$ cat src/rtl/stream_mux_n_to_1.sv
// -----------------------------------------------------------------------------
// stream_mux_n_to_1
//
// Purpose:
//   N-to-1 valid/ready stream multiplexer. The block picks one of NUM_INPUTS
//   producer channels each cycle, either by fixed priority or by round robin,
//   and registers the winning beat into a single output stage. It is meant to
//   sit in front of a CDC synchroniser or FIFO write port so that several
//   producers in the same clock domain can share one crossing channel.
//
// Parameters:
//   INPUT_BIT_LENGTH  data bits per channel (values below 1 behave as 1)
//   NUM_INPUTS        number of input channels, 1..32
//   ARB_MODE          0 = fixed priority (lowest index wins), 1 = round robin
//   SEL_W             derived index width, max(1, $clog2(NUM_INPUTS))
//
// Ports:
//   clk        in   single clock, rising edge
//   rst_n      in   asynchronous active-low reset
//   in_data    in   packed channel data, channel i at [i*W +: W]
//   in_valid   in   per-channel valid
//   in_ready   out  per-channel ready (combinational, at most one bit high)
//   out_data   out  registered data of the granted beat
//   out_sel    out  registered index of the channel that supplied out_data
//   out_valid  out  output stage holds a beat
//   out_ready  in   downstream accepts the held beat
// -----------------------------------------------------------------------------
module stream_mux_n_to_1 #(
   parameter int INPUT_BIT_LENGTH = 1,
   parameter int NUM_INPUTS       = 4,
   parameter int ARB_MODE         = 0,
   localparam int W               = (INPUT_BIT_LENGTH < 1) ? 1 : INPUT_BIT_LENGTH,
   localparam int SEL_W           = (NUM_INPUTS > 1) ? $clog2(NUM_INPUTS) : 1
) (
   input  logic                    clk,
   input  logic                    rst_n,
   input  logic [NUM_INPUTS*W-1:0] in_data,
   input  logic [NUM_INPUTS-1:0]   in_valid,
   output logic [NUM_INPUTS-1:0]   in_ready,
   output logic [W-1:0]            out_data,
   output logic [SEL_W-1:0]        out_sel,
   output logic                    out_valid,
   input  logic                    out_ready
);

   // --------------------------------------------------------------------------
   // Arbitration helper.
   // Scans channels starting at 'start' and wrapping modulo NUM_INPUTS.
   // Returns {found, index}. The scan runs from the farthest offset down to the
   // nearest one so that the last hit (the nearest valid channel) wins.
   // With start = 0 this degenerates to lowest-index-first priority.
   // --------------------------------------------------------------------------
   function automatic logic [SEL_W:0] f_pick(
      input logic [NUM_INPUTS-1:0] valid,
      input logic [SEL_W-1:0]      start
   );
      logic [SEL_W:0] res;
      int             c;
      res = '0;
      for (int k = NUM_INPUTS - 1; k >= 0; k--) begin
         c   = int'(start) + k;
         c   = (c >= NUM_INPUTS) ? (c - NUM_INPUTS) : c;
         res = valid[c] ? {1'b1, SEL_W'(c)} : res;
      end
      return res;
   endfunction

   // Output stage and round-robin pointer state
   logic [W-1:0]            r_data;
   logic [SEL_W-1:0]        r_sel;
   logic                    r_valid;
   logic [SEL_W-1:0]        r_ptr;

   // Combinational arbitration results
   logic                    w_load_en;
   logic                    w_any_valid;
   logic                    w_in_hs;
   logic [SEL_W:0]          w_pick;
   logic [SEL_W-1:0]        w_grant_idx;
   logic [SEL_W-1:0]        w_search_start;
   logic [SEL_W-1:0]        w_ptr_nxt;
   logic [NUM_INPUTS-1:0]   w_grant_oh;
   logic [W-1:0]            w_grant_data;

   // The output stage can take a new beat when empty or drained this cycle
   assign w_load_en = ~r_valid | out_ready;

   // Fixed-priority mode always searches from channel 0; the pointer is unused
   assign w_search_start = (ARB_MODE == 1) ? r_ptr : {SEL_W{1'b0}};

   // Pick the winner among valid channels
   always_comb begin
      w_pick      = f_pick(in_valid, w_search_start);
      w_any_valid = w_pick[SEL_W];
      w_grant_idx = w_pick[SEL_W-1:0];
   end

   // One-hot grant; only a valid channel can ever appear here
   always_comb begin
      w_grant_oh = '0;
      if (w_any_valid) begin
         w_grant_oh = NUM_INPUTS'(1'b1) << w_grant_idx;
      end else begin
         w_grant_oh = '0;
      end
   end

   // Ready is forced low during reset: load_en alone would be high there
   // because the empty output stage reads as able to load.
   assign in_ready = w_grant_oh & {NUM_INPUTS{w_load_en & rst_n}};

   // AND-OR select of the granted channel's data using the one-hot grant
   always_comb begin
      w_grant_data = '0;
      for (int i = 0; i < NUM_INPUTS; i++) begin
         w_grant_data = w_grant_oh[i] ? in_data[i*W +: W] : w_grant_data;
      end
   end

   // An input handshake happens exactly when a grant exists and load is open
   assign w_in_hs = w_load_en & w_any_valid;

   // Pointer moves to the channel after the winner, wrapping at the last one
   always_comb begin
      w_ptr_nxt = '0;
      if (int'(w_grant_idx) == (NUM_INPUTS - 1)) begin
         w_ptr_nxt = '0;
      end else begin
         w_ptr_nxt = w_grant_idx + SEL_W'(1);
      end
   end

   // Output stage: load the winner, drain when accepted, otherwise hold
   always_ff @(posedge clk or negedge rst_n) begin
      if (!rst_n) begin
         r_data  <= '0;
         r_sel   <= '0;
         r_valid <= 1'b0;
      end else if (w_in_hs) begin
         r_data  <= w_grant_data;
         r_sel   <= w_grant_idx;
         r_valid <= 1'b1;
      end else if (out_ready) begin
         // Drained with nothing to refill: data and index keep their values
         r_valid <= 1'b0;
      end else begin
         r_data  <= r_data;
         r_sel   <= r_sel;
         r_valid <= r_valid;
      end
   end

   // Round-robin pointer: advances only on a completed input handshake
   always_ff @(posedge clk or negedge rst_n) begin
      if (!rst_n) begin
         r_ptr <= '0;
      end else if ((ARB_MODE == 1) && w_in_hs) begin
         r_ptr <= w_ptr_nxt;
      end else begin
         r_ptr <= r_ptr;
      end
   end

   assign out_data  = r_data;
   assign out_sel   = r_sel;
   assign out_valid = r_valid;

endmodule

$ cat config.mk
export PLATFORM = ihp-sg13g2
export DESIGN_NAME = stream_mux_n_to_1
export DESIGN_NICKNAME = d
export VERILOG_FILES = /design/src/rtl/stream_mux_n_to_1.sv
export SDC_FILE = /design/constraint.sdc
export NUM_CORES = 1
export LEC_CHECK = 0
export BUFFER_PORTS_ARGS = -buffer_cell sg13g2_buf_4
export CORE_AREA = 20 20 83 86
export CTS_BUF_LIST = sg13g2_buf_2
export CTS_CLUSTER_SIZE = 6
export DETAILED_ROUTE_END_ITERATION = 7
export DIE_AREA = 0 0 103 106
export PLACE_DENSITY = 0.38
export SYNTH_ARGS = -nofsm -noshare
export SYNTH_HDL_FRONTEND = slang
export SYNTH_SLANG_ARGS = --single-unit
$ cat constraint.sdc
create_clock -name clk -period 1.6 [get_ports clk]
set_clock_uncertainty 0.1 [all_clocks]
set_input_delay 0.16 -clock clk [delete_from_list [all_inputs] [get_ports clk]]
set_output_delay 0.16 -clock clk [all_outputs]
set_load 0.02 [all_outputs]
; Yosys cells after proc, flatten, opt, wreduce, memory -nomap -nowiden
; Index checks and enable logic that the tools add are counted.
[op_classes]
shifts = 1
muxes = 11
bitwise_logic = 5
n_reduce_logical = 1
[op_table]
columns = cell, count
row1 = $mux W3, 4
row2 = $mux W1, 6
row3 = $and A4 B4 Y4, 1
row4 = $mux W4, 1
row5 = $shl A1 B2 Y4 const A, 1
row6 = $and A1 B1 Y1, 2
row7 = $reduce_bool A2 Y1, 1
row8 = $not A1 Y1, 1
row9 = $or A1 B1 Y1, 1
[totals]
ff_bits = 4
in_bits = 11

; Longest topological paths before layout
; Gate-level depths: netlist of run 1.
[depth]
depth_word = 10
ltp_mapped = 3
mapped_depth_nobuf = 3

; Least setup slack after synthesis of run 1
; Ideal clock, no wire load.
[synth_timing]
path_type = register -> output
start = register r_valid, in the netlist out_valid
end = output port in_ready[1]
t_arrival_ns = 0.626
required_time_ns = 1.340
path_slack_ns = 0.714
path_stages_with_launch = 3
n_path_buf = 0
cell_sequence = dfrbpq_1 -> nor2b_1 -> nor4_1
[synth_between]
elab_chain_cells = 4
[synth_lines]
columns = item, line_no
row1 = start: declaration, 71  ; logic r_valid;
row2 = start signal: assignment, 149  ; r_valid <= r_valid;
row3 = $not A1 Y1, 86  ; assign w_load_en = ~r_valid | out_ready;
row4 = $or A1 B1 Y1, 86
row5 = $and A1 B1 Y1, 110  ; assign in_ready = w_grant_oh & {NUM_INPUTS{w_load_en & rst_n}};
row6 = $and A4 B4 Y4, 110
row7 = end: declaration, 39  ; output logic [NUM_INPUTS-1:0] in_ready,
; No other way between the ends.

; Worst setup path after layout of run 1
[layout_timing]
start = register r_valid, in the netlist out_valid
end = output port in_ready[3]
; The elaborated chain is that of the path after synthesis.

==> impl_metrics.json, run 1 <==
{
  "worst-setup-path-type": "flip-flop to output pin",
  "cts_tree": "built",
  "htreeDepth": 1,
  "grt_pass1_wl_mm": 2.34,
  "max_freq_mhz": 897,
  "finalNonFillerCells": 53,
  "clk_pin_slew_ns": 0.03,
  "die_x_um": 103,
  "clk_path_buf_depth": 2,
  "post-route-drc-count": 0,
  "p_per_area_mw_per_mm2": 349,
  "cp_data_required_time_ns": 1.34,
  "start_util": 0.125,
  "grt_max_degree": 9,
  "cts.sinks": 4,
  "routed_wl_mm": 1.48,
  "synth_area_um2": 474,
  "pwr-share-comb": 0.215,
  "power_frac_seq": 0.541,
  "netlist_instances": 31,
  "synth-seq-area-share": 0.414,
  "synth-seq-cells": 4,
  "worstPathMaxFanout": 8,
  "cp-end-kind": "output pin",
  "portBuffers": 18,
  "cts_setup_buffers": 0,
  "yosysTopAreaCell": "dfrbpq_1",
  "diodes": 0,
  "dominantRegCellSynth": "dfrbpq_1",
  "first_global_vias": 362,
  "synthTopCellsByCount": "dfrbpq_1 (4), nor2_1 (4), a21oi_1 (3), inv_1 (3)",
  "path_cells": "nand2b_2 > buf_1 > and4_2 > buf_4",
  "dp.cells": 50,
  "rsz0062_at_grt": "no",
  "cts_buffers": 3,
  "period_needed_ns": 1.11,
  "r2r_setup_slack_ns": 0.71,
  "gp_congestion": 0.537,
  "synth_nets": 42,
  "synth_area_per_cell_um2": 15.3,
  "swShare": 0.217,
  "tap-cell-count": 0,
  "ant_nets": 0,
  "ioPinCount": 19,
  "drtPass1Iterations": 3,
  "antenna_found_initial": 0,
  "syn_to_final_growth_pct": 62.5,
  "finalHoldViolCount": 0,
  "fanout_violations": 0,
  "multi_input_area_um2": 261,
  "synth.area.top_cells": "dfrbpq_1 (41%), and4_2 (6.9%), a221oi_1 (6.1%), nor2_1 (6.1%), a21oi_1 (5.7%)",
  "cts_root_buf": "buf_2",
  "worstPathArrival_ns": 0.85,
  "setup_viol": 0,
  "p_switching_uw": 58.4,
  "slew_violations": 0,
  "start_kind": "flip-flop",
  "p_leak_uw": 0.192,
  "hp-class": "input port to flip-flop",
  "cts_hold_buf": 0,
  "clkPwrFrac": 0.244,
  "gr-total-overflow": 0,
  "row_count": 16,
  "wl_per_cell_um": 27.8,
  "status": "completed",
  "cts-resized-gates": 0,
  "vias": 306,
  "tns_ns": 0,
  "layout_worst_path_cycle_share": 0.697,
  "vdd_drop_max_v": 0.000452,
  "ys_warn_count": 1,
  "synthDistinctLibCells": 17,
  "seqCellArea_um2": 196,
  "cap_violations": 0,
  "cp_slowest_cell": "and4_2",
  "nNetsFinal": 66,
  "drive_gt1_frac": 0.453,
  "die_area_mm2": 0.0109,
  "yosys.area.top_type_share": 0.414,
  "core_area_mm2": 0.00377,
  "die_y_um": 106,
  "track_usage": 0.0220,
  "drt_iter0_markers": 24,
  "worst_pin_slew_ns": 0.145,
  "insertion_delay_ns": 0.14,
  "dpl.hpwl_mm": 1.22,
  "relSlewSlack": 0.942,
  "worst_path_largest_cell_delay_ns": 0.22,
  "viasPerCell": 5.77,
  "p_int_uw": 210,
  "fill_cells": 271
}
kinds of logic after synthesis:
family | synth area share
and+or+nand+nor | 0.360
DFF | 0.414
AOI/OAI and AO/OA | 0.192
buffers and inverters | 0.0345
worst paths after layout:
| kind | to | depth (start not counted) | from |
|---|---|---|---|
| worst max register to register | out_sel[0] | 4 | out_valid |
| worst min-delay path | out_sel[0] | 2 | in_valid[0] |
| worst min register to register | out_sel[1] | 2 | out_sel[1] |
| min in group asynchronous | out_valid | 1 | rst_n |
| max in group asynchronous | out_sel[0] | 1 | rst_n |
| worst max-delay path | in_ready[3] | 4 | out_valid |
layout make-up:
cell class | count | share of cell area
timing repair buffer | 19 | 0.349
clock buffer | 3 | 0.0354
sequential | 4 | 0.255
multi-input combinational | 24 | 0.340
inverter | 3 | 0.0212
worst max-delay path, delay by kind of cell, from the launching register on:
family / cells / cell delay [ns]
and+or+nand+nor: 2 / 0.26
buffers and inverters: 2 / 0.26
DFF: 1 / 0.20
metrics by stage:
stage / hold WS (ns) / utilization / power (uW) / instance area, um^2 / worst slack (ns)
finish: 0.110 / 0.204 / 269 / 769 / 0.485
CTS: 0.106 / 0.204 / 271 / 769 / 0.476
floorplan: 0.142 / - / 168 / 474 / 0.714
global placement: 0.183 / 0.197 / 206 / 742 / 0.552
global route: 0.112 / 0.204 / 287 / 769 / 0.423
detailed placement: 0.182 / 0.197 / 206 / 742 / 0.560
metal layers:
layer,part of all wire,wire length [um],track usage
Metal4,0.0054,8,0
Metal5,0,0,0
Metal3,0.61,896,0.0434
Metal2,0.39,570,0.0441
registers in the layout, indices dropped and copies added (netlist names):
name / flops
out_data: 1
out_sel: 2
out_valid: 1
power by group through the flow:
stage | Sequential [uW] | Clock (uW) | Combinational, uW
finish | 145 | 65.5 | 57.7
global route | 147 | 76.5 | 63.3
CTS | 146 | 66.8 | 58.9
detailed placement | 147 | 0 | 58.7
global placement | 147 | 0 | 59.5
floorplan | 151 | 0 | 16.3
cells in the final DEF (no fill, tap or decap):
master     n
buf_4     18
nor2_1     4
dfrbpq_1   4
inv_1      3
a21oi_1    3
buf_2      3
and4_2     2
a21o_1     2
a221oi_1   2
nand2b_1   2
nand2b_2   1
nor2b_1    1
nor4_1     1
and3_1     1
nor3_1     1
nand2_1    1
nand3b_1   1
or4_1      1
o21ai_1    1
buf_1      1
(Power assumes the default switching activity.)
==> run 2: changes to the inputs <==
==> constraint.sdc (replaced) <==
create_clock -name clk -period 1.1 [get_ports clk]
set_clock_uncertainty 0.1 [all_clocks]
set_input_delay 0.11 -clock clk [delete_from_list [all_inputs] [get_ports clk]]
set_output_delay 0.11 -clock clk [all_outputs]
set_load 0.02 [all_outputs]
==> run 2 against run 1 <==
Against the previous run:
- sequential power rose by 46%
- cell count stayed put
- clock-buffer cell count unchanged
- worst hold slack lost 0.046 ns
- critical path type unchanged
- critical endpoint is now in_ready[0]
- largest cell class unchanged
==> impl_metrics.json, run 2 (same netlist as run 1, synthesis figures left out) <==
{
  "slew_violations": 0,
  "max_freq_mhz": 1050,
  "wl_per_cell_um": 28.6,
  "cts-resized-gates": 0,
  "critPathBufInv": 2,
  "cts_root_buf": "buf_2",
  "tap-cell-count": 0,
  "cp-end-kind": "output pin",
  "tns_ns": 0,
  "ioPinCount": 19,
  "hp-class": "input port to flip-flop",
  "die_x_um": 103,
  "vdd_drop_max_v": 0.00587,
  "clk_path_buf_depth": 2,
  "diodes": 0,
  "drtPass1Iterations": 2,
  "worstPathMaxFanout": 7,
  "grt_pass1_wl_mm": 2.28,
  "p_per_area_mw_per_mm2": 504,
  "cap_violations": 0,
  "setup_viol": 0,
  "worst_path_largest_cell_delay_ns": 0.19,
  "grt_max_degree": 9,
  "vias": 294,
  "die_area_mm2": 0.0109,
  "cp_top_family": "simple AND/OR/NAND/NOR gates",
  "post-route-drc-count": 0,
  "mostFrequentLayoutCells": "buf_4 (18), nor2_1 (4), dfrbpq_1 (4)",
  "layout_worst_path_cycle_share": 0.863,
  "nNetsFinal": 66,
  "row_count": 16,
  "r2r_setup_slack_ns": 0.30,
  "cp_data_required_time_ns": 0.89,
  "path_cells": "nand2b_2 > buf_1 > and3_1 > buf_4",
  "cts_hold_buf": 0,
  "final_common_cell": "buf_4",
  "cts_setup_buffers": 0,
  "worstPathArrival_ns": 0.74,
  "dpl.hpwl_mm": 1.26,
  "fin_area_um2": 769,
  "worst-setup-path-type": "flip-flop to output pin",
  "status": "completed",
  "htreeDepth": 1,
  "finalHoldViolCount": 0,
  "cts_buffers": 3,
  "pre_cts_ws_ns": 0.249,
  "routed_wl_mm": 1.52,
  "drt_iter0_markers": 17,
  "cp_slowest_cell": "dfrbpq_1",
  "worst_pin_slew_ns": 0.143,
  "ant_nets": 0,
  "rsz0062_at_grt": "no",
  "viasPerCell": 5.55,
  "first_global_vias": 342,
  "start_util": 0.125,
  "cts_tree": "built",
  "start_kind": "flip-flop",
  "antenna_found_initial": 0,
  "track_usage": 0.0218,
  "largest_reg_flops": 2,
  "portBuffers": 18,
  "placed_area_um2": 742,
  "cts.sinks": 4,
  "relSlewSlack": 0.943,
  "gr-total-overflow": 0,
  "syn_to_final_growth_pct": 62.5,
  "period_needed_ns": 0.949,
  "gp_congestion": 0.526,
  "insertion_delay_ns": 0.14,
  "fanout_violations": 0,
  "clk_pin_slew_ns": 0.03,
  "drive_gt1_frac": 0.453,
  "core_area_mm2": 0.00377,
  "die_y_um": 106,
  "p_leak_uw": 0.191,
  "fin_ws_ns": 0.151
}
[run 2: through the flow]
| stage | hold slack [ns] | power (uW) | std cells | util |
|---|---|---|---|---|
| after detailed placement | 0.184 | 300 | 50 | 0.197 |
| after global placement | 0.186 | 300 | 50 | 0.197 |
| after floorplan | 0.0919 | 244 | 31 | - |
| after CTS | 0.0628 | 394 | 53 | 0.204 |
| final | 0.0646 | 388 | 53 | 0.204 |
| after global routing | 0.0623 | 412 | 53 | 0.204 |
[run 2: per-layer routing]
layer | up-vias | global-route usage | wire (um)
Metal5 | - | 0 | 0
Metal1 | 161 | - | -
Metal3 | 2 | 0.0411 | 865
Metal2 | 131 | 0.0464 | 646
Metal4 | 0 | 0 | 3
[run 2: area by class of cell]
cell class | count | area (um^2)
Inverter | 3 | 16.3
Sequential cell | 4 | 196
Timing Repair Buffer | 19 | 269
Multi-Input combinational cell | 24 | 261
Fill cell | 280 | 3000
Clock buffer | 3 | 27.2
[run 2: final timing paths]
check	start	end	cells after the start
max	out_valid	in_ready[0]	4
min	in_valid[0]	out_sel[0]	2
max reg2reg	out_valid	out_sel[0]	3
min reg2reg	out_sel[1]	out_sel[1]	2
max in group asynchronous	rst_n	out_sel[1]	1
min in group asynchronous	rst_n	out_valid	1
[run 2: report_power, final]
group          switching [uW]  internal (uW)  total, uW
combinational            38.7           46.0       84.7
sequential               5.19            206        212
clock                    38.3           53.2       91.6
==> run 3: changes to the inputs <==
--- a/config.mk
+++ b/config.mk
@@ -5,13 +5,13 @@
 export SDC_FILE = /design/constraint.sdc
 export NUM_CORES = 1
 export LEC_CHECK = 0
-export BUFFER_PORTS_ARGS = -buffer_cell sg13g2_buf_4
 export CORE_AREA = 20 20 83 86
 export CTS_BUF_LIST = sg13g2_buf_2
 export CTS_CLUSTER_SIZE = 6
 export DETAILED_ROUTE_END_ITERATION = 7
 export DIE_AREA = 0 0 103 106
-export PLACE_DENSITY = 0.38
+export DONT_BUFFER_PORTS = 1
+export PLACE_DENSITY = 0.33
 export SYNTH_ARGS = -nofsm -noshare
 export SYNTH_HDL_FRONTEND = slang
 export SYNTH_SLANG_ARGS = --single-unit
==> run 3 against run 2 <==
Against the previous run:
- setup slack better by 0.045 ns
- global-route usage decreased by 0.19 points
- via count fell by 13%
- combinational power fell by 58%
- cell count decreased by 26%
- total power shrank 10%
- register-to-register slack hardly changed
- flip-flop and latch count is the same
- die area stayed put
- clock power is essentially flat
- non-clock buffer count down 14
- critical endpoint unchanged
- largest power group unchanged
==> impl_metrics.json, run 3 (same netlist as run 1, synthesis figures left out) <==
{
  "finalNonFillerCells": 39,
  "clk_pin_slew_ns": 0.03,
  "mostFrequentLayoutCells": "nor2_1 (4), dfrbpq_1 (4)",
  "dp.cells": 34,
  "clk_path_buf_depth": 2,
  "cts_buffers": 3,
  "finalHoldViolCount": 0,
  "htreeDepth": 1,
  "cts.sinks": 4,
  "syn_to_final_growth_pct": 17.2,
  "placed_area_um2": 495,
  "dpl.hpwl_mm": 1.15,
  "antenna_found_initial": 0,
  "row_count": 16,
  "grt_max_degree": 9,
  "status": "completed",
  "worstPathArrival_ns": 0.69,
  "max_freq_mhz": 1110,
  "die_x_um": 103,
  "track_usage": 0.0198,
  "diodes": 0,
  "hp-class": "input port to flip-flop",
  "wl_per_cell_um": 36.6,
  "cts_tree": "built",
  "drt_iter0_markers": 17,
  "postLayoutCoreUtil": 0.147,
  "post-route-drc-count": 0,
  "worstPathMaxFanout": 7,
  "tap-cell-count": 0,
  "p_per_area_mw_per_mm2": 626,
  "setup_viol": 0,
  "relSlewSlack": 0.944,
  "largest_reg_flops": 2,
  "rsz0062_at_grt": "no",
  "gp_congestion": 0.562,
  "slew_violations": 0,
  "period_needed_ns": 0.905,
  "core_area_mm2": 0.00377,
  "first_global_vias": 299,
  "ioPinCount": 19,
  "worst-setup-path-type": "flip-flop to output pin",
  "cts_root_buf": "buf_2",
  "grt_pass1_wl_mm": 2.06,
  "gr-total-overflow": 0,
  "portBuffers": 0,
  "start_util": 0.125,
  "worst_pin_slew_ns": 0.141,
  "cp-end-kind": "output pin",
  "viasPerCell": 6.59,
  "tns_ns": 0,
  "vias": 257,
  "vdd_drop_max_v": 0.00124,
  "drtPass1Iterations": 2,
  "start_kind": "flip-flop",
  "fill_cells": 289,
  "die_area_mm2": 0.0109,
  "ant_nets": 0,
  "cp_data_required_time_ns": 0.89,
  "insertion_delay_ns": 0.14,
  "cap_violations": 0,
  "routed_wl_mm": 1.43,
  "drive_gt1_frac": 0.154,
  "fin_area_um2": 555,
  "p_leak_uw": 0.201,
  "nNetsFinal": 52,
  "fanout_violations": 0,
  "cts_setup_buffers": 0,
  "cts-resized-gates": 0,
  "die_y_um": 106,
  "layout_worst_path_cycle_share": 0.823
}
[run 3: cell count changes in the layout (fill, tap and decap cells not counted), sizes merged]
cell / change
dlygate4sd3: +2
buf: -16
[run 3: what timing repair did]
item                                    CTS  global route
endpoints found under the setup margin    0             0
hold buffers                              2             0
hold endpoints to repair                  5             0
[run 3: report_power, final]
| part | total (uW) | internal (uW) | switching (uW) |
|---|---|---|---|
| Combinational | 35.5 | 18.1 | 17.5 |
| Clock | 91.3 | 53.2 | 37.9 |
| Sequential | 221 | 206 | 14.1 |
[run 3: cell type report]
type                    instances  area, um^2  area share
flip-flops and latches          4         196       0.353
multi-input cells              24         261       0.471
repair buffers                  5        54.4      0.0980
inverters                       3        16.3      0.0294
clock buffers                   3        27.2      0.0490
[run 3: worst max-delay path, stage by stage, from the launching register on]
cell and delay (ns):
dfrbpq_1 0.19, nand2b_2 0.07, buf_1 0.10, and3_1 0.19
[run 3: worst paths after layout]
path / cells after the start / slack, ns / end / from
min in group asynchronous: 1 / 0.44 / out_data / rst_n
max reg2reg: 3 / 0.30 / out_sel[0] / out_valid
max: 3 / 0.20 / in_ready[0] / out_valid
max in group asynchronous: 1 / 0.44 / out_sel[0] / rst_n
min reg2reg: 2 / 0.25 / out_sel[1] / out_sel[1]
min: 2 / 0.004 / out_sel[0] / in_valid[1]
[run 3: per-stage QoR]
stage	hold slack (ns)	total power (uW)	setup slack, ns
after floorplan	0.0919	244	0.264
after global placement	0.107	254	0.304
after detailed placement	0.107	254	0.300
after CTS	0.00784	353	0.172
after global routing	0.00768	363	0.130
final	0.00389	347	0.195
[run 3: layer usage]
layer	GRT usage	routed length, um	vias up
Metal2	0.0428	562	121
Metal1	-	-	134
Metal5	0	0	-
Metal3	0.0372	858	2
Metal4	0	7	0
